==> config.mk <==
export PLATFORM = ihp-sg13g2
export DESIGN_NAME = tlb_assoc_flat
export DESIGN_NICKNAME = d
export VERILOG_FILES = /design/src/rtl/tlb_assoc_if.sv /design/src/rtl/tlb_assoc.sv /design/src/flat_wrapper.sv
export SDC_FILE = /design/constraint.sdc
export NUM_CORES = 1
export LEC_CHECK = 0
export BUFFER_PORTS_ARGS = -buffer_cell sg13g2_buf_2
export CORE_MARGIN = 20
export CORE_UTILIZATION = 52
export CTS_CLUSTER_DIAMETER = 40
export DETAILED_ROUTE_END_ITERATION = 8
export PLACE_DENSITY = 0.73
export SYNTH_ARGS = -nofsm -noshare
export SYNTH_HDL_FRONTEND = slang
export SYNTH_SLANG_ARGS = --single-unit
==> constraint.sdc <==
create_clock -name Clock -period 2.5 [get_ports Clock]
set_clock_uncertainty 0.2 [all_clocks]
set_input_delay 0.25 -clock Clock [delete_from_list [all_inputs] [get_ports Clock]]
set_output_delay 0.25 -clock Clock [all_outputs]
set_load 0.1 [all_outputs]
==> src/rtl/tlb_assoc_if.sv <==
// Lookup, walk and maintenance signals of the associative TLB.
interface tlb_assoc_if #(
  parameter int VPN_W = 6,
  parameter int PFN_W = 16,
  parameter int CNT_W = 16
);
  logic             req_valid;
  logic [VPN_W-1:0] req_vpn;
  logic             req_ready;
  logic             resp_valid;
  logic [PFN_W-1:0] resp_pfn;
  logic             resp_hit;
  logic             resp_fault;
  logic             walk_req;
  logic [VPN_W-1:0] walk_vpn;
  logic             walk_ack;
  logic [PFN_W-1:0] walk_pfn;
  logic             walk_fault;
  logic             flush;
  logic [CNT_W-1:0] hit_count;
  logic [CNT_W-1:0] miss_count;

  modport master (
    output req_valid, req_vpn, walk_ack, walk_pfn, walk_fault, flush,
    input  req_ready, resp_valid, resp_pfn, resp_hit, resp_fault,
           walk_req, walk_vpn, hit_count, miss_count
  );

  modport slave (
    input  req_valid, req_vpn, walk_ack, walk_pfn, walk_fault, flush,
    output req_ready, resp_valid, resp_pfn, resp_hit, resp_fault,
           walk_req, walk_vpn, hit_count, miss_count
  );
endinterface

==> src/rtl/tlb_assoc.sv <==
// Fully-associative TLB: valid bits, walk-based miss refill, flush,
// first-invalid / round-robin replacement and saturating hit/miss counters.
module tlb_assoc #(
  parameter int VPN_W   = 6,
  parameter int PFN_W   = 16,
  parameter int ENTRIES = 8,
  parameter int CNT_W   = 16
) (
  input logic       Clock,
  input logic       Resetn,
  tlb_assoc_if.slave bus
);
  localparam int IDX_W = $clog2(ENTRIES);

  typedef enum logic [1:0] {IDLE, LOOKUP, WALK, RESP} state_t;

  state_t             state, state_nx;
  logic [VPN_W-1:0]   vpn_q;
  logic [ENTRIES-1:0] valid;
  logic [VPN_W-1:0]   tag  [ENTRIES];
  logic [PFN_W-1:0]   data [ENTRIES];
  logic [IDX_W-1:0]   rr_ptr, rr_next;
  logic               flush_pend;
  logic [CNT_W-1:0]   hit_cnt, miss_cnt;
  logic [PFN_W-1:0]   resp_pfn_q;
  logic               resp_hit_q, resp_fault_q;

  logic               hit;
  logic [IDX_W-1:0]   hit_idx;
  logic               any_free;
  logic [IDX_W-1:0]   free_idx, victim;
  logic               ready, accept, refill, flush_now;

  // Tag match against all valid entries, lowest index wins
  always_comb begin
    hit     = 1'b0;
    hit_idx = '0;
    for (int unsigned i = 0; i < ENTRIES; i++) begin
      if (!hit && valid[i] && tag[i] == vpn_q) begin
        hit     = 1'b1;
        hit_idx = IDX_W'(i);
      end
    end
  end

  // Victim choice: lowest invalid entry, otherwise the round-robin pointer
  always_comb begin
    any_free = 1'b0;
    free_idx = '0;
    for (int unsigned i = 0; i < ENTRIES; i++) begin
      if (!any_free && !valid[i]) begin
        any_free = 1'b1;
        free_idx = IDX_W'(i);
      end
    end
    victim  = any_free ? free_idx : rr_ptr;
    rr_next = (rr_ptr == IDX_W'(ENTRIES - 1)) ? '0 : rr_ptr + 1'b1;
  end

  // FSM state register
  always_ff @(posedge Clock) begin
    if (!Resetn) state <= IDLE;
    else         state <= state_nx;
  end

  // FSM next state and handshake outputs
  always_comb begin
    state_nx        = state;
    ready           = 1'b0;
    bus.walk_req    = 1'b0;
    bus.resp_valid  = 1'b0;
    case (state)
      IDLE: begin
        ready = ~bus.flush & ~flush_pend;
        if (bus.req_valid && ready) state_nx = LOOKUP;
      end
      LOOKUP: state_nx = hit ? RESP : WALK;
      WALK: begin
        bus.walk_req = 1'b1;
        if (bus.walk_ack) state_nx = RESP;
      end
      RESP: begin
        bus.resp_valid = 1'b1;
        state_nx       = IDLE;
      end
      default: state_nx = IDLE;
    endcase
  end

  assign accept    = ready & bus.req_valid;
  assign refill    = (state == WALK) & bus.walk_ack & ~bus.walk_fault;
  assign flush_now = (state == IDLE) & (bus.flush | flush_pend);

  // Control state: valid bits, replacement pointer, flush, counters, response
  always_ff @(posedge Clock) begin
    if (!Resetn) begin
      vpn_q        <= '0;
      valid        <= '0;
      rr_ptr       <= '0;
      flush_pend   <= 1'b0;
      hit_cnt      <= '0;
      miss_cnt     <= '0;
      resp_pfn_q   <= '0;
      resp_hit_q   <= 1'b0;
      resp_fault_q <= 1'b0;
    end else begin
      if (accept) vpn_q <= bus.req_vpn;
      if (state == LOOKUP) begin
        if (hit) begin
          resp_pfn_q   <= data[hit_idx];
          resp_hit_q   <= 1'b1;
          resp_fault_q <= 1'b0;
          if (hit_cnt != '1) hit_cnt <= hit_cnt + 1'b1;
        end else if (miss_cnt != '1) begin
          miss_cnt <= miss_cnt + 1'b1;
        end
      end
      if (state == WALK && bus.walk_ack) begin
        resp_hit_q   <= 1'b0;
        resp_fault_q <= bus.walk_fault;
        resp_pfn_q   <= bus.walk_fault ? '0 : bus.walk_pfn;
      end
      if (refill) begin
        valid[victim] <= 1'b1;
        if (!any_free) rr_ptr <= rr_next;
      end
      // A flush seen mid-transaction is deferred to the next IDLE cycle, so it
      // also wipes the entry refilled by that transaction.
      if (flush_now) begin
        valid      <= '0;
        flush_pend <= 1'b0;
      end else if (state != IDLE && bus.flush) begin
        flush_pend <= 1'b1;
      end
    end
  end

  // Entry payload; stale contents are harmless because valid gates every use
  always_ff @(posedge Clock) begin
    if (refill) begin
      tag[victim]  <= vpn_q;
      data[victim] <= bus.walk_pfn;
    end
  end

  assign bus.req_ready  = ready;
  assign bus.walk_vpn   = vpn_q;
  assign bus.resp_pfn   = resp_pfn_q;
  assign bus.resp_hit   = resp_hit_q;
  assign bus.resp_fault = resp_fault_q;
  assign bus.hit_count  = hit_cnt;
  assign bus.miss_count = miss_cnt;
endmodule
==> src/flat_wrapper.sv <==
// flat-port wrapper written by rule: the top's interface ports become plain ports
module tlb_assoc_flat 
#(
  parameter int VPN_W   = 6,
  parameter int PFN_W   = 16,
  parameter int ENTRIES = 8,
  parameter int CNT_W   = 16
)
  (Clock, Resetn, bus_req_valid, bus_req_vpn, bus_walk_ack, bus_walk_pfn, bus_walk_fault, bus_flush, bus_req_ready, bus_resp_valid, bus_resp_pfn, bus_resp_hit, bus_resp_fault, bus_walk_req, bus_walk_vpn, bus_hit_count, bus_miss_count);
  tlb_assoc_if #(.VPN_W(VPN_W), .PFN_W(PFN_W), .CNT_W(CNT_W)) bus_i ();
  input logic Clock;
  input logic Resetn;
  input wire logic [$bits(bus_i.req_valid)-1:0] bus_req_valid;
  input wire logic [$bits(bus_i.req_vpn)-1:0] bus_req_vpn;
  input wire logic [$bits(bus_i.walk_ack)-1:0] bus_walk_ack;
  input wire logic [$bits(bus_i.walk_pfn)-1:0] bus_walk_pfn;
  input wire logic [$bits(bus_i.walk_fault)-1:0] bus_walk_fault;
  input wire logic [$bits(bus_i.flush)-1:0] bus_flush;
  output wire logic [$bits(bus_i.req_ready)-1:0] bus_req_ready;
  output wire logic [$bits(bus_i.resp_valid)-1:0] bus_resp_valid;
  output wire logic [$bits(bus_i.resp_pfn)-1:0] bus_resp_pfn;
  output wire logic [$bits(bus_i.resp_hit)-1:0] bus_resp_hit;
  output wire logic [$bits(bus_i.resp_fault)-1:0] bus_resp_fault;
  output wire logic [$bits(bus_i.walk_req)-1:0] bus_walk_req;
  output wire logic [$bits(bus_i.walk_vpn)-1:0] bus_walk_vpn;
  output wire logic [$bits(bus_i.hit_count)-1:0] bus_hit_count;
  output wire logic [$bits(bus_i.miss_count)-1:0] bus_miss_count;
  assign bus_i.req_valid = bus_req_valid;
  assign bus_i.req_vpn = bus_req_vpn;
  assign bus_i.walk_ack = bus_walk_ack;
  assign bus_i.walk_pfn = bus_walk_pfn;
  assign bus_i.walk_fault = bus_walk_fault;
  assign bus_i.flush = bus_flush;
  assign bus_req_ready = bus_i.req_ready;
  assign bus_resp_valid = bus_i.resp_valid;
  assign bus_resp_pfn = bus_i.resp_pfn;
  assign bus_resp_hit = bus_i.resp_hit;
  assign bus_resp_fault = bus_i.resp_fault;
  assign bus_walk_req = bus_i.walk_req;
  assign bus_walk_vpn = bus_i.walk_vpn;
  assign bus_hit_count = bus_i.hit_count;
  assign bus_miss_count = bus_i.miss_count;
  tlb_assoc #(.VPN_W(VPN_W), .PFN_W(PFN_W), .ENTRIES(ENTRIES), .CNT_W(CNT_W)) u_core (.Clock(Clock), .Resetn(Resetn), .bus(bus_i));
endmodule
---- Yosys cells after proc, flatten, opt, wreduce, memory -nomap -nowiden ----
Memories as Yosys holds them, arrays and structs flattened.
Index checks and enable logic that the tools add are counted.
cells by class
  multiplexer cells ....................... 50
  reductions and logical operators ........ 58
  equal/unequal tests ..................... 16
  bitwise operators ....................... 13
  $lt $le $gt $ge ......................... 2
  add/sub/neg operators ................... 3
operator list
  kind                                                                    count
  16-bit 2-to-1 mux                                                       4
  6-bit equality test                                                     8
  3-bit 2-to-1 mux                                                        12
  16-bit by 1-bit adder with 16-bit output (second input constant)        2
  16-bit != test (second input constant)                                  2
  1-bit 2-to-1 mux                                                        28
  1-bit logical AND                                                       26
  1-bit zero test                                                         20
  2-bit 2-to-1 mux                                                        4
  8-bit bitwise OR                                                        1
  2-bit case mux with 4 select lines                                      1
  2-bit AND reduction                                                     4
  1-bit NOT                                                               6
  3-bit AND reduction                                                     2
  2-bit nonzero test                                                      3
  1-bit AND                                                               5
  2-bit equality test (second input constant)                             2
  3-bit by 4-bit < comparator with 1-bit output (second input constant)   1
  2-bit OR reduction                                                      2
  3-bit by 1-bit adder with 3-bit output (second input constant)          1
  1-bit demux with 3-bit select                                           1
  3-bit equality test (second input constant)                             1
  3-bit by 1-bit >= comparator with 1-bit output (second input constant)  1
  2-bit by 1-bit equality test with 1-bit output (second input constant)  1
  other kinds (4)                                                         4
storage, ports and cells
  RAM bits ................................ 176
  input bits .............................. 28
  output and inout bits ................... 59
  memories kept ........................... 2
  word-level logic and storage cells ...... 154
  register bits ........................... 70
memory list
  name         depth  width  read ports  clocked after Yosys merged registers in  write ports  RTL line         text
  u_core.data  8      16     1           0                                        1            tlb_assoc.sv:21  logic [PFN_W-1:0] data [ENTRIES];
  u_core.tag   8      6      8           0                                        1            tlb_assoc.sv:20  logic [VPN_W-1:0] tag [ENTRIES];

---- Longest topological paths before layout ----
Gate-level depths: netlist of run 1.
An unclocked memory read counts as a cell.
  word-level depth ........................ 36
  gate-level depth with buffers ........... 13
  gate-level depth less buffers ........... 8

---- Least setup slack after synthesis of run 1 ----
No wires, ideal clock.
  path kind ............................... register -> register
  start point ............................. reg u_core.vpn_q[4], in the netlist u_core.bus.walk_vpn[4]
  end point ............................... reg u_core.hit_cnt[9], in the netlist u_core.bus.hit_count[9]
  clock period less this slack ............ 2.238 ns
  stages on the path, launching flop included .. 12
  buffers on the path ..................... 3
  setup time .............................. 0.122 ns
  arrival ................................. 1.915 ns
  required time ........................... 2.178 ns
  path slack .............................. 0.262 ns
  cell sequence ........................... dfrbpq_1 buf_16 buf_8 xor2_1 nor4_2 a22oi_1 and4_1 buf_4 nor4_2 nand4_1 xor2_1 nor2_2
on the way
  word-level cells in the longest chain between the ends .. 32
  elaborated cells on any way between the ends .. 39
  classes of those cells .................. eq/ne: 8; mux: 8; reduce/logical: 23
ends and longest elaborated chain
  element                                   RTL line          text
  start: declaration                        tlb_assoc.sv:18   logic [VPN_W-1:0] vpn_q;
  start signal: assignment                  tlb_assoc.sv:107  if (accept) vpn_q <= bus.req_vpn;
  6-bit equality test                       tlb_assoc.sv:39   if (!hit && valid[i] && tag[i] == vpn_q) begin
  1-bit logical AND                         tlb_assoc.sv:39
  1-bit 2-to-1 mux                          tlb_assoc.sv:39
  1-bit zero test                           tlb_assoc.sv:39
  1-bit logical AND (2 in series)           tlb_assoc.sv:39
  1-bit 2-to-1 mux                          tlb_assoc.sv:39
  1-bit zero test                           tlb_assoc.sv:39
  1-bit logical AND (2 in series)           tlb_assoc.sv:39
  (+12 left out)                            n/a
  1-bit 2-to-1 mux                          tlb_assoc.sv:39
  1-bit zero test                           tlb_assoc.sv:39
  1-bit logical AND (2 in series)           tlb_assoc.sv:39
  1-bit 2-to-1 mux                          tlb_assoc.sv:39
  1-bit zero test                           tlb_assoc.sv:39
  1-bit logical AND (2 in series)           tlb_assoc.sv:39
  1-bit 2-to-1 mux (*)                      tlb_assoc.sv:39
  3-bit AND reduction (no source line) (*)  n/a
  end signal: assignment                    tlb_assoc.sv:113  if (hit_cnt != '1) hit_cnt <= hit_cnt + 1'b1;
  end: declaration                          tlb_assoc.sv:24   logic [CNT_W-1:0] hit_cnt, miss_cnt;
Mark *: on every way between the ends. The rest lies on a longest branch, timed or not.
A chain may end at the register's enable or synchronous reset.

---- Worst setup path after layout of run 1 ----
  start point ............................. reg u_core.vpn_q[2], in the netlist u_core.bus.walk_vpn[2]
  end point ............................... reg u_core.resp_pfn_q[9], in the netlist u_core.bus.resp_pfn[9]
on the way
  word-level cells in the longest chain between the ends .. 35
  elaborated cells on any way between the ends .. 51
  classes of those cells .................. eq/ne: 8; mux: 18; reduce/logical: 24; memory: 1
ends and longest elaborated chain
  element                          RTL line          text
  6-bit equality test              tlb_assoc.sv:39
  1-bit logical AND                tlb_assoc.sv:39
  1-bit 2-to-1 mux                 tlb_assoc.sv:39
  1-bit zero test                  tlb_assoc.sv:39
  1-bit logical AND (2 in series)  tlb_assoc.sv:39
  1-bit 2-to-1 mux                 tlb_assoc.sv:39
  1-bit zero test                  tlb_assoc.sv:39
  1-bit logical AND (2 in series)  tlb_assoc.sv:39
  (+16 left out)                   n/a
  1-bit 2-to-1 mux                 tlb_assoc.sv:39
  1-bit zero test                  tlb_assoc.sv:39
  1-bit logical AND (2 in series)  tlb_assoc.sv:39
  3-bit 2-to-1 mux                 tlb_assoc.sv:39
  memory 8 x 16 bit                n/a
  16-bit 2-to-1 mux                tlb_assoc.sv:109  if (hit) begin
  16-bit 2-to-1 mux                tlb_assoc.sv:108  if (state == LOOKUP) begin
  16-bit 2-to-1 mux                tlb_assoc.sv:118  if (state == WALK && bus.walk_ack) begin
  end signal: assignment           tlb_assoc.sv:110  resp_pfn_q <= data[hit_idx];
  end signal: assignment           tlb_assoc.sv:121  resp_pfn_q <= bus.walk_fault ? '0 : bus.walk_pfn;
  end: declaration                 tlb_assoc.sv:25   logic [PFN_W-1:0] resp_pfn_q;
Several ways; a longest one is shown, not always the timed one. The select of a mux whose other input is x is not followed.

==> metrics.md, run 1 <==
| Metric | Value |
|---|---|
| Min Tclk post-route | `2.358 ns` |
| Die span in x | `245.6 um` |
| Seq/Total Area, Yosys | `54.81%` |
| Setup TNS | `0 ns` |
| R2r setup slk | `0.14 ns` |
| DR vias | `8820` |
| Compound-gate portion of the synthesized area | `4.906%` |
| Worst Reg-to-Reg Cells | `12` |
| Starting Density | `53.43%` |
| Status | `complete, no violations` |
| Simple-Gate Fraction of Synth Area | `13.62%` |
| Num rows | `53` |
| Fin cells | `1562` |
| Post-Syn Instances | `1072` |
| Max-fanout violation count | `0` |
| Syn Area/Cell | `20.51 um^2` |
| Port buffer count | `86` |
| Yosys cell types | `34` |
| Max Slew Vio Count | `0` |
| Final worst path period share | `94.32%` |
| Post-DP HPWL | `30110 um` |
| Area delta synth->final | `28.66%` |
| Worst hold path class | `in -> reg` |
| Fmax | `424.1 MHz` |
| CP arrival | `2.35 ns` |
| Inserted Diodes | `0` |
| Reg2reg end | `u_core.bus.resp_pfn[9]$_SDFFE_PN0P_` |
| Crit Path Class | `reg -> reg` |
| Later-pin clock latency in the skew report | `0.33 ns` |
| Max clock buf depth | `3` |
| CTS tree | `done` |
| # IOs | `87` |
| Max cap viols | `0` |
| Hold path cells | `4` |
| Via density | `5.647` |
| H-tree depth | `3` |
| LEAKAGE | `1023 nW` |
| FF-to-FF Start | `u_core.bus.walk_vpn[2]$_SDFFE_PN0P_` |
| Largest family of logic cells by synthesized area | `multiplexers` |
| Mux cell area share after synthesis | `16.34%` |
| FF+latch count, synth | `246` |
| CP Capture Type | `flop` |
| DR DRC count | `0` |
| Util after Layout | `68.74%` |
| Core area | `41160 um^2` |
| Required time worst endpoint | `2.49 ns` |
| GPL Wtd Cong | `0.5341` |
| Final WL | `41060 um` |
| Vias in the first global route | `9220` |
| TritonCTS Buffers | `59` |
| CTS sink count | `246` |
| Hold-critical path endpoint | `u_core.bus.resp_pfn[13]$_SDFFE_PN0P_` |
| Drt wl/cell | `26.28 um` |
| Worst rel slew slack | `80.79%` |
| First-pass GRT wire length | `63350 um` |
| Share of cells above drive strength 1 | `14.98%` |
| Die area | `60340 um^2` |
| Unrepaired setup endpoints after global routing | `false` |
| Final hold viol count | `0` |
| First-pass DRT Iterations | `5` |
| Tapcells | `0` |
| Commonest cells after routing, fill and taps aside | `246 x dfrbpq_1, 246 x tiehi, 198 x mux2_1, 108 x buf_2, 106 x buf_1` |
| Filler cells | `1816` |
| Final Setup Violations | `0` |
| Area of the mapped netlist | `21990 um^2` |
| Max IR drop VDD | `5691 uV` |
| Worst-path fanout max | `8` |
| Worst-path clk slew | `0.02 ns` |
| XOR/XNOR share of the synthesized area | `5.215%` |
| DRT antenna net count | `0` |
| Dpl cells | `1426` |
| Worst Max-Slew Pin Slew | `0.4816 ns` |
| Pin count of the biggest net entering global routing | `9` |
| Hold path start | `bus_walk_pfn[13]` |
| Total GRT Usage | `8.866%` |
| Root Driver | `buf_8` |
| Die Y | `245.6 um` |
| NumNets Final | `1550` |
| YS warnings | `1` |
| Total gr overflow | `0` |
| Critical Path Source Type | `flop` |
| Initial antenna violation count | `0` |
| Initial drt markers | `412` |
| Pwr dens | `402.8 nW/um^2` |
## worst max-delay path, stage by stage, from the launching register on
cell and delay [ns]:
dfrbpq_1 0.27, buf_2 0.19, xor2_1 0.15, nor3_1 0.08
a22oi_1 0.21, and2_2 0.25, buf_2 0.17, buf_2 0.13
buf_1 0.17, o21ai_1 0.09, nand3_1 0.06, nand4_1 0.15
o21ai_1 0.11
## cells by family after synthesis
group,Yosys count
buffers and inverters,119
other,1
AND/OR/NAND/NOR,317
flip-flops,246
multiplexers,198
AO/OA/AOI/OAI,112
XOR/XNOR,79
## where the power goes
| part | internal, mW | switching (mW) |
|---|---|---|
| clock network | 3.84 | 1.54 |
| logic | 0.203 | 0.255 |
| registers | 5.51 | 0.0518 |
| total | 9.55 | 1.84 |
## layer usage
metal	routed length [um]	GRT usage (%)	up-vias
Metal1	-	-	4662
Metal4	922	0.1438	4
Metal5	7	0	-
Metal2	21900	22.01	3966
Metal3	18220	14.14	188
## worst max-delay path by stage
stage / from / to / slack [ns] / cells after the start
2_1_floorplan: u_core.bus.walk_vpn[4]$_SDFFE_PN0P_ / u_core.bus.hit_count[9]$_SDFFE_PN0P_ / 0.26 / 11
3_3_place_gp: u_core.bus.walk_vpn[4]$_SDFFE_PN0P_ / u_core.bus.resp_pfn[14]$_SDFFE_PN0P_ / 0.07 / 10
3_5_place_dp: u_core.bus.walk_vpn[4]$_SDFFE_PN0P_ / u_core.bus.resp_pfn[10]$_SDFFE_PN0P_ / -0.05 / 10
4_1_cts: u_core.bus.walk_vpn[4]$_SDFFE_PN0P_ / u_core.bus.miss_count[1]$_SDFFE_PN0P_ / 0.00001 / 11
5_1_grt: u_core.bus.walk_vpn[1]$_SDFFE_PN0P_ / u_core.bus.resp_pfn[11]$_SDFFE_PN0P_ / 0.0001 / 10
6_report: u_core.bus.walk_vpn[2]$_SDFFE_PN0P_ / u_core.bus.resp_pfn[9]$_SDFFE_PN0P_ / 0.14 / 12
## cell usage after synthesis, drive strengths merged
library cell / n / area, um^2
nor2: 58 / 431.8
and2: 23 / 208.7
nor4: 8 / 152.4
nor3: 13 / 139.7
xnor2: 12 / 174.2
inv: 14 / 76.20
a21o: 1 / 12.70
dfrbpq: 246 / 12050
xor2: 67 / 972.5
buf: 105 / 1040
tiehi: 1 / 7.258
nand2b: 22 / 199.6
mux2: 198 / 3593
or2: 1 / 9.072
a21oi: 17 / 159.7
nand3: 98 / 889.1
and4: 10 / 145.2
o21ai: 70 / 635.0
nand3b: 2 / 25.40
a221oi: 3 / 43.55
and3: 5 / 63.50
nand4: 44 / 479.0
nor2b: 5 / 45.36
nand2: 28 / 206.8
a22oi: 21 / 227.8
## state kept, by name, indices dropped and copies added (netlist names), 2 cells and up
| signal | count |
|---|---|
| u_core.bus.resp_pfn | 16 |
| u_core.bus.hit_count | 16 |
| u_core.valid | 8 |
| u_core.bus.miss_count | 16 |
| u_core.rr_ptr | 3 |
| u_core.tag | 48 |
| u_core.bus.walk_vpn | 6 |
| u_core.state | 2 |
| u_core.data | 128 |
## area by class of cell
type,instances,area (um^2),share of cell area (%)
clock buffer,73,2985,10.55
inverter,14,76.20,0.2694
multi-input combinational,706,8831,31.21
sequential,246,12050,42.60
clock inverter,28,210.5,0.7440
timing repair buffer,249,2351,8.312
tie,246,1785,6.311
## timing repair
action / in CTS / in global routing
gates resized for setup: 0 / 7
hold buffers: 22 / 0
endpoints found under the hold margin: 33 / 0
cloned: 0 / 0
endpoints found under the setup margin: 9 / 29
setup buffers: 3 / 10
pin swaps: 2 / 8
## metrics by stage
stage / hold slack, ns / power [mW] / cell area [um^2] / setup WS [ns]
final: 0.03492 / 11.39 / 28290 / 0.1421
after global routing: 0.01418 / 11.65 / 28290 / 0.00009570
after CTS: 0.01468 / 11.42 / 28180 / 0.00001421
after detailed placement: 0.1097 / 6.026 / 24560 / -0.04666
after global placement: 0.09461 / 6.017 / 24560 / 0.06635
after floorplan: 0.09861 / 5.938 / 23770 / 0.2622
Power figures use the tool's default switching activity.
==> run 2, diff against run 1 <==
Clock period 2.5 ns to 2.2 ns, I/O delays scaled along.
==> metrics.md, run 2 (synthesis results as in run 1) <==
| Metric | Value |
|---|---|
| Status | `complete, no violations` |
| Combinational share of power | `4.3% (+0.3 points)` |
| Max-fanout violation count | `0 (unchanged)` |
| Worst path slowest cell | `dfrbpq_2` |
| Commonest cells after routing, fill and taps aside | `246 x tiehi, 242 x dfrbpq_1, 198 x mux2_1, 114 x buf_2, 98 x nand3_1` |
| Pin count of the biggest net entering global routing | `9 (unchanged)` |
| Hold_ws | `0.02940 ns (-0.005521 ns)` |
| Fin cells | `1565 (+0.19%)` |
| Die area | `60340 um^2 (unchanged)` |
| Worst Max-Slew Pin Slew | `0.4129 ns (-0.06875 ns)` |
| Min Tclk post-route | `2.133 ns (-0.2247 ns)` |
| Vias in the first global route | `9566 (+3.8%)` |
| Final Setup Violations | `0 (unchanged)` |
| # IOs | `87 (unchanged)` |
| First-pass DRT Iterations | `4 (-1)` |
| CP max stage delay | `0.23 ns (-0.04 ns)` |
| Most frequent CP cell | `o21ai_1` |
| Register area | `12060 um^2 (about the same)` |
| LEAKAGE | `1016 nW (-0.69%)` |
| Drt wl/cell | `26.67 um (+1.5%)` |
| Required time worst endpoint | `2.18 ns (-0.31 ns)` |
| Pint | `10.51 mW (+10%)` |
| Setup TNS | `0 ns (unchanged)` |
| Dpl cells | `1440 (+0.98%)` |
| Net Sw Frac | `16.25% (+0.068 points)` |
| Die Y | `245.6 um (unchanged)` |
| TritonCTS Buffers | `57 (-3.4%)` |
| CTS tree | `done` |
| Total GRT Usage | `9.032% (+0.17 points)` |
| Total gr overflow | `0 (unchanged)` |
| NumNets Final | `1559 (+0.58%)` |
| Critical Path Source Type | `flop` |
| Reg2reg end | `u_core.bus.resp_pfn[13]$_SDFFE_PN0P_` |
| CP Capture Type | `flop` |
| Via density | `5.722 (+1.3%)` |
| Crit-path cells | `buf_4, xor2_1, nor4_2, a22oi_1, nand2_1, buf_8, buf_1, o21ai_1, nand3_1, nand4_1, o21ai_1` |
| Starting Density | `53.43% (unchanged)` |
| Root Driver | `buf_8` |
| Initial antenna violation count | `0 (unchanged)` |
| Most common cell after layout, fill and taps aside | `tiehi` |
| DR vias | `8955 (+1.5%)` |
| Max Slew Vio Count | `0 (unchanged)` |
| GPL Wtd Cong | `0.5404 (+1.2%)` |
| Port buffer count | `86 (unchanged)` |
| Multi-input gate area | `8863 um^2 (+0.37%)` |
| Hold-critical path endpoint | `u_core.bus.resp_pfn[6]$_SDFFE_PN0P_` |
| Initial drt markers | `437 (+6.1%)` |
| Crit Path Class | `reg -> reg` |
| Filler cells | `1825 (+0.50%)` |
| Worst-path clk slew | `0.03 ns (about the same)` |
| Max FFs per register | `128 (unchanged)` |
| Pwr dens | `442.6 nW/um^2 (+9.9%)` |
| Hold path cells | `4 (unchanged)` |
| Area delta synth->final | `29.00%` |
| Switching pwr | `2.039 mW (+11%)` |
| Util after Layout | `68.92% (+0.18 points)` |
| Fmax | `468.8 MHz (+11%)` |
| Tapcells | `0 (unchanged)` |
| Max IR drop VDD | `8902 uV (+56%)` |
| Largest registers | `u_core.data: 128 flops, u_core.tag: 48 flops` |
| Inserted Diodes | `0 (unchanged)` |
| H-tree depth | `3 (unchanged)` |
| Crit path max-delay family | `simple AND/OR/NAND/NOR gates` |
| Share of cells above drive strength 1 | `16.17% (+1.2 points)` |
| Later-pin clock latency in the skew report | `0.31 ns (-0.02 ns)` |
| Core area | `41160 um^2 (unchanged)` |
| Final hold viol count | `0 (unchanged)` |
| CTS sink count | `246 (unchanged)` |
| Num rows | `53 (unchanged)` |
| Hold path start | `bus_walk_pfn[6]` |
| DR DRC count | `0 (unchanged)` |
| FF-to-FF Start | `u_core.bus.walk_vpn[5]$_SDFFE_PN0P_` |
| Max clock buf depth | `3 (unchanged)` |
| R2r setup slk | `0.07 ns (-0.08 ns)` |
| Clock network fraction of design power | `45.4% (-1.8 points)` |
| First-pass GRT wire length | `64730 um (+2.2%)` |
| CP bufs+invs | `3 (-1)` |
| Worst-path fanout max | `8 (unchanged)` |
| Final worst path period share | `96.96% (+2.6 points)` |
| Biggest register | `u_core.data` |
| Reg power frac | `50.4% (+1.6 points)` |
| CP arrival | `2.12 ns (-0.23 ns)` |
| Post-DP HPWL | `30450 um (+1.1%)` |
| DRT antenna net count | `0 (unchanged)` |
| Max cap viols | `0 (unchanged)` |
| Worst rel slew slack | `83.53% (+2.7 points)` |
| Worst hold path class | `in -> reg` |
| Die span in x | `245.6 um (unchanged)` |
| Worst Reg-to-Reg Cells | `11 (-1)` |
| Final WL | `41740 um (+1.7%)` |
==> run 2: cell count changes in the layout (fill, tap and decap cells not counted), moves of 3 or more <==
cell      previous run  this run
buf_2              108       114
inv_4                5         8
buf_1              106        94
dfrbpq_2             0         4
nor3_1               9         5
inv_2               17        11
buf_16              58        53
buf_8               21        28
dfrbpq_1           246       242
nor3_2               4         8
buf_4                7        14
==> run 2: metrics by stage <==
stage	instance area (um^2)	power (mW)	setup WS (ns)
2_1_floorplan	23770	6.748	0.003940
3_3_place_gp	24860	6.853	0.01495
3_5_place_dp	24860	6.863	0.003016
4_1_cts	28220	12.56	0.0007065
5_1_grt	28360	12.83	-0.02319
6_report	28360	12.55	0.06684
==> run 2: layout make-up <==
type | count | share of cell area [%]
clock inverter | 26 | 0.7228
multi-input combinational | 706 | 31.25
inverter | 14 | 0.2687
timing repair buffer | 260 | 9.314
clock buffer | 67 | 9.640
sequential | 246 | 42.51
tie | 246 | 6.294
==> run 2: worst min-delay path: cells and delay by family <==
kind	cells	cell delay, ns
AOI/OAI and AO/OA	2	0.14
and+or+nand+nor	1	0.09
buffers and inverters	1	0.06
==> run 2: worst max-delay path by stage <==
stage                                                    from                              endpoint  depth (start not counted)
after floorplan           u_core.bus.walk_vpn[3]$_SDFFE_PN0P_  u_core.bus.hit_count[9]$_SDFFE_PN0P_                         11
after CTS                 u_core.bus.walk_vpn[3]$_SDFFE_PN0P_   u_core.bus.resp_pfn[4]$_SDFFE_PN0P_                         12
after global placement    u_core.bus.walk_vpn[3]$_SDFFE_PN0P_   u_core.bus.resp_pfn[9]$_SDFFE_PN0P_                         11
after detailed placement  u_core.bus.walk_vpn[2]$_SDFFE_PN0P_  u_core.bus.resp_pfn[14]$_SDFFE_PN0P_                         11
after global routing      u_core.bus.walk_vpn[0]$_SDFFE_PN0P_   u_core.bus.resp_pfn[0]$_SDFFE_PN0P_                         12
final                     u_core.bus.walk_vpn[5]$_SDFFE_PN0P_  u_core.bus.resp_pfn[13]$_SDFFE_PN0P_                         11
==> run 2: power by group through the flow <==
stage,combinational (mW),sequential (mW),clock (mW)
3_5_place_dp,0.492,6.37,0
3_3_place_gp,0.488,6.36,0
2_1_floorplan,0.363,6.39,0
4_1_cts,0.524,6.32,5.72
5_1_grt,0.588,6.33,5.91
6_report,0.537,6.32,5.69
==> run 2: layer usage <==
layer / share of wire, % / routed length, um / global-route usage (%)
Metal5: 0 / 0 / 0
Metal4: 3.0 / 1258 / 0.2517
Metal2: 52 / 21570 / 21.82
Metal3: 45 / 18920 / 14.79
==> run 2: repair_timing <==
action / in CTS / in global routing
setup buffers: 3 / 5
hold endpoints to repair: 31 / 0
pin swaps: 2 / 11
resized for setup: 1 / 18
setup endpoints to repair: 14 / 35
hold buffers: 24 / 0
==> run 3, diff against run 2 <==
Settings changed: PLACE_DENSITY 0.73 to unset, PLACE_DENSITY_LB_ADDON set to 0.2.
==> metrics.md, run 3 (synthesis results as in run 1) <==
| Metric | Value |
|---|---|
| GPL Wtd Cong | `0.5339 (-1.2%)` |
| Biggest register | `u_core.data` |
| NumNets Final | `1574 (+0.96%)` |
| Placed Area | `24960 um^2 (+0.41%)` |
| Detail Route Metal4 WL | `1121 um (-11%)` |
| # IOs | `87 (unchanged)` |
| Via density | `5.630 (-1.6%)` |
| Max clock buf depth | `3 (unchanged)` |
| Later-pin clock latency in the skew report | `0.33 ns (+0.02 ns)` |
| Root Driver | `buf_8` |
| Worst path slowest cell | `a21o_1` |
| CP arrival | `2.13 ns (about the same)` |
| Starting Density | `53.43% (unchanged)` |
| CP bufs+invs | `3 (unchanged)` |
| Drt wl/cell | `26.59 um (-0.31%)` |
| Port buffer count | `86 (unchanged)` |
| Pre-CTS WS | `0.01320 ns (+0.01019 ns)` |
| Area delta synth->final | `32.20%` |
| Commonest cells after routing, fill and taps aside | `246 x tiehi, 240 x dfrbpq_1, 198 x mux2_1, 111 x buf_2, 107 x buf_1` |
| CTS tree | `done` |
| DR vias | `8951 (-0.045%)` |
| CP Capture Type | `flop` |
| TritonCTS Buffers | `58 (+1.8%)` |
| Max cap viols | `0 (unchanged)` |
| Max Slew Vio Count | `0 (unchanged)` |
| Largest registers | `u_core.data: 128 flops, u_core.tag: 48 flops` |
| First-pass DRT Iterations | `5 (+1)` |
| Vias in the first global route | `9513 (-0.55%)` |
| Post-DP HPWL | `31190 um (+2.4%)` |
| Crit path max-delay family | `simple AND/OR/NAND/NOR gates` |
| Worst-path clk slew | `0.02 ns (about the same)` |
| Pwr dens | `464.3 nW/um^2 (+4.9%)` |
| Worst-path fanout max | `7 (-1)` |
| DRT antenna net count | `0 (unchanged)` |
| Max-fanout violation count | `0 (unchanged)` |
| Final Setup Violations | `0 (unchanged)` |
| Fmax | `470.7 MHz (+0.40%)` |
| Crit-path cells | `buf_8, xor2_1, nor4_2, buf_1, nand2_1, o21ai_1, a21o_1, buf_2, nand4_1, nand4_1, o21ai_1` |
| Initial drt markers | `466 (+6.6%)` |
| Initial antenna violation count | `0 (unchanged)` |
| DR DRC count | `0 (unchanged)` |
| Die span in x | `245.6 um (unchanged)` |
| Die area | `60340 um^2 (unchanged)` |
| Die Y | `245.6 um (unchanged)` |
| Status | `complete, no violations` |
| Max FFs per register | `128 (unchanged)` |
| Worst hold path class | `in -> reg` |
| Num rows | `53 (unchanged)` |
| Final worst path period share | `96.58% (-0.38 points)` |
| DRT Metal2 WL | `22370 um (+3.7%)` |
| Final hold viol count | `0 (unchanged)` |
| Final WL | `42280 um (+1.3%)` |
| Required time worst endpoint | `2.21 ns (+0.03 ns)` |
| Most common cell after layout, fill and taps aside | `tiehi` |
| Share of cells above drive strength 1 | `16.54% (+0.37 points)` |
| Final Cell Area | `29070 um^2 (+2.5%)` |
| CTS sink count | `246 (unchanged)` |
| Min Tclk post-route | `2.125 ns (-0.008449 ns)` |
| Routed wl Metal3 | `18710 um (-1.1%)` |
| LEAKAGE | `985.6 nW (-3.0%)` |
| Worst rel slew slack | `80.70% (-2.8 points)` |
| Max IR drop VDD | `13510 uV (+52%)` |
| Hold_ws | `0.04551 ns (+0.01611 ns)` |
| Pin count of the biggest net entering global routing | `9 (unchanged)` |
| First-pass GRT wire length | `64960 um (+0.36%)` |
| Critical Path Source Type | `flop` |
| Inserted Diodes | `0 (unchanged)` |
| Total GRT Usage | `9.101% (+0.070 points)` |
| Dpl cells | `1448 (+0.56%)` |
| Core area | `41160 um^2 (unchanged)` |
| H-tree depth | `3 (unchanged)` |
| Fin cells | `1590 (+1.6%)` |
| Worst Max-Slew Pin Slew | `0.4839 ns (+0.07102 ns)` |
| Final worst slack | `0.07529 ns (+0.008449 ns)` |
| Util after Layout | `70.63% (+1.7 points)` |
| Tapcells | `0 (unchanged)` |
| Crit Path Class | `reg -> reg` |
| CP max stage delay | `0.25 ns (+0.02 ns)` |
| Total gr overflow | `0 (unchanged)` |
==> run 3: changes by cell type in the layout (fill, tap and decap cells not counted), moves of 4 or more <==
| cell | change |
|---|---|
| buf_1 | +13 |
| buf_8 | +13 |
| buf_16 | +9 |
| inv_4 | -4 |
==> run 3: repair_timing <==
item / in CTS / in global routing
endpoints found under the setup margin: 7 / 41
setup buffers: 0 / 13
resized for setup: 1 / 23
pin swaps: 0 / 11
hold buffers: 25 / 0
endpoints found under the hold margin: 38 / 0
==> run 3: area by class of cell <==
class	count	area [um^2]
Timing Repair Buffer	274	2814
Tie cell	246	1785
Inverter	14	76.20
Clock buffer	84	3331
Fill cell	1807	12090
Multi-Input combinational cell	706	8854
Sequential cell	246	12060
Clock inverter	20	145.2
==> run 3: worst register-to-register path, delay by kind of cell (launching register included) <==
kind / cells / stage delay [ns]
AO/OA/AOI/OAI: 3 / 0.49
XOR/XNOR: 1 / 0.11
buffers and inverters: 3 / 0.38
flip-flops: 1 / 0.21
AND/OR/NAND/NOR: 4 / 0.61
==> run 3: path summary, 6_finish.rpt <==
kind / start / slack [ns] / cells past startpoint / to
hold reg to reg: u_core.bus.miss_count[15]$_SDFFE_PN0P_ / 0.11 / 2 / u_core.bus.miss_count[15]$_SDFFE_PN0P_
hold / removal: bus_req_valid / 0.05 / 6 / u_core.state[0]$_SDFFE_PN0P_
setup reg to reg: u_core.bus.walk_vpn[0]$_SDFFE_PN0P_ / 0.08 / 11 / u_core.bus.resp_pfn[6]$_SDFFE_PN0P_
setup / recovery: u_core.bus.walk_vpn[0]$_SDFFE_PN0P_ / 0.08 / 11 / u_core.bus.resp_pfn[6]$_SDFFE_PN0P_
==> run 3: stage by stage <==
stage	setup TNS [ns]	power, mW
final	0	13.50
after floorplan	0	6.748
after global placement	0	6.861
after detailed placement	0	6.868
after global routing	-0.1185	13.78
after CTS	0	13.51
==> run 3: routing by layer <==
layer | part of all wire [%] | GRT usage (%)
Metal2 | 53 | 22.48
Metal5 | 0.20 | 0
Metal4 | 2.7 | 0
Metal3 | 44 | 14.72
==> run 3: power breakdown <==
group / internal [mW] / switching, mW / total, mW
registers: 6.26 / 0.0590 / 6.32
logic: 0.247 / 0.298 / 0.545
clock network: 4.83 / 1.80 / 6.63
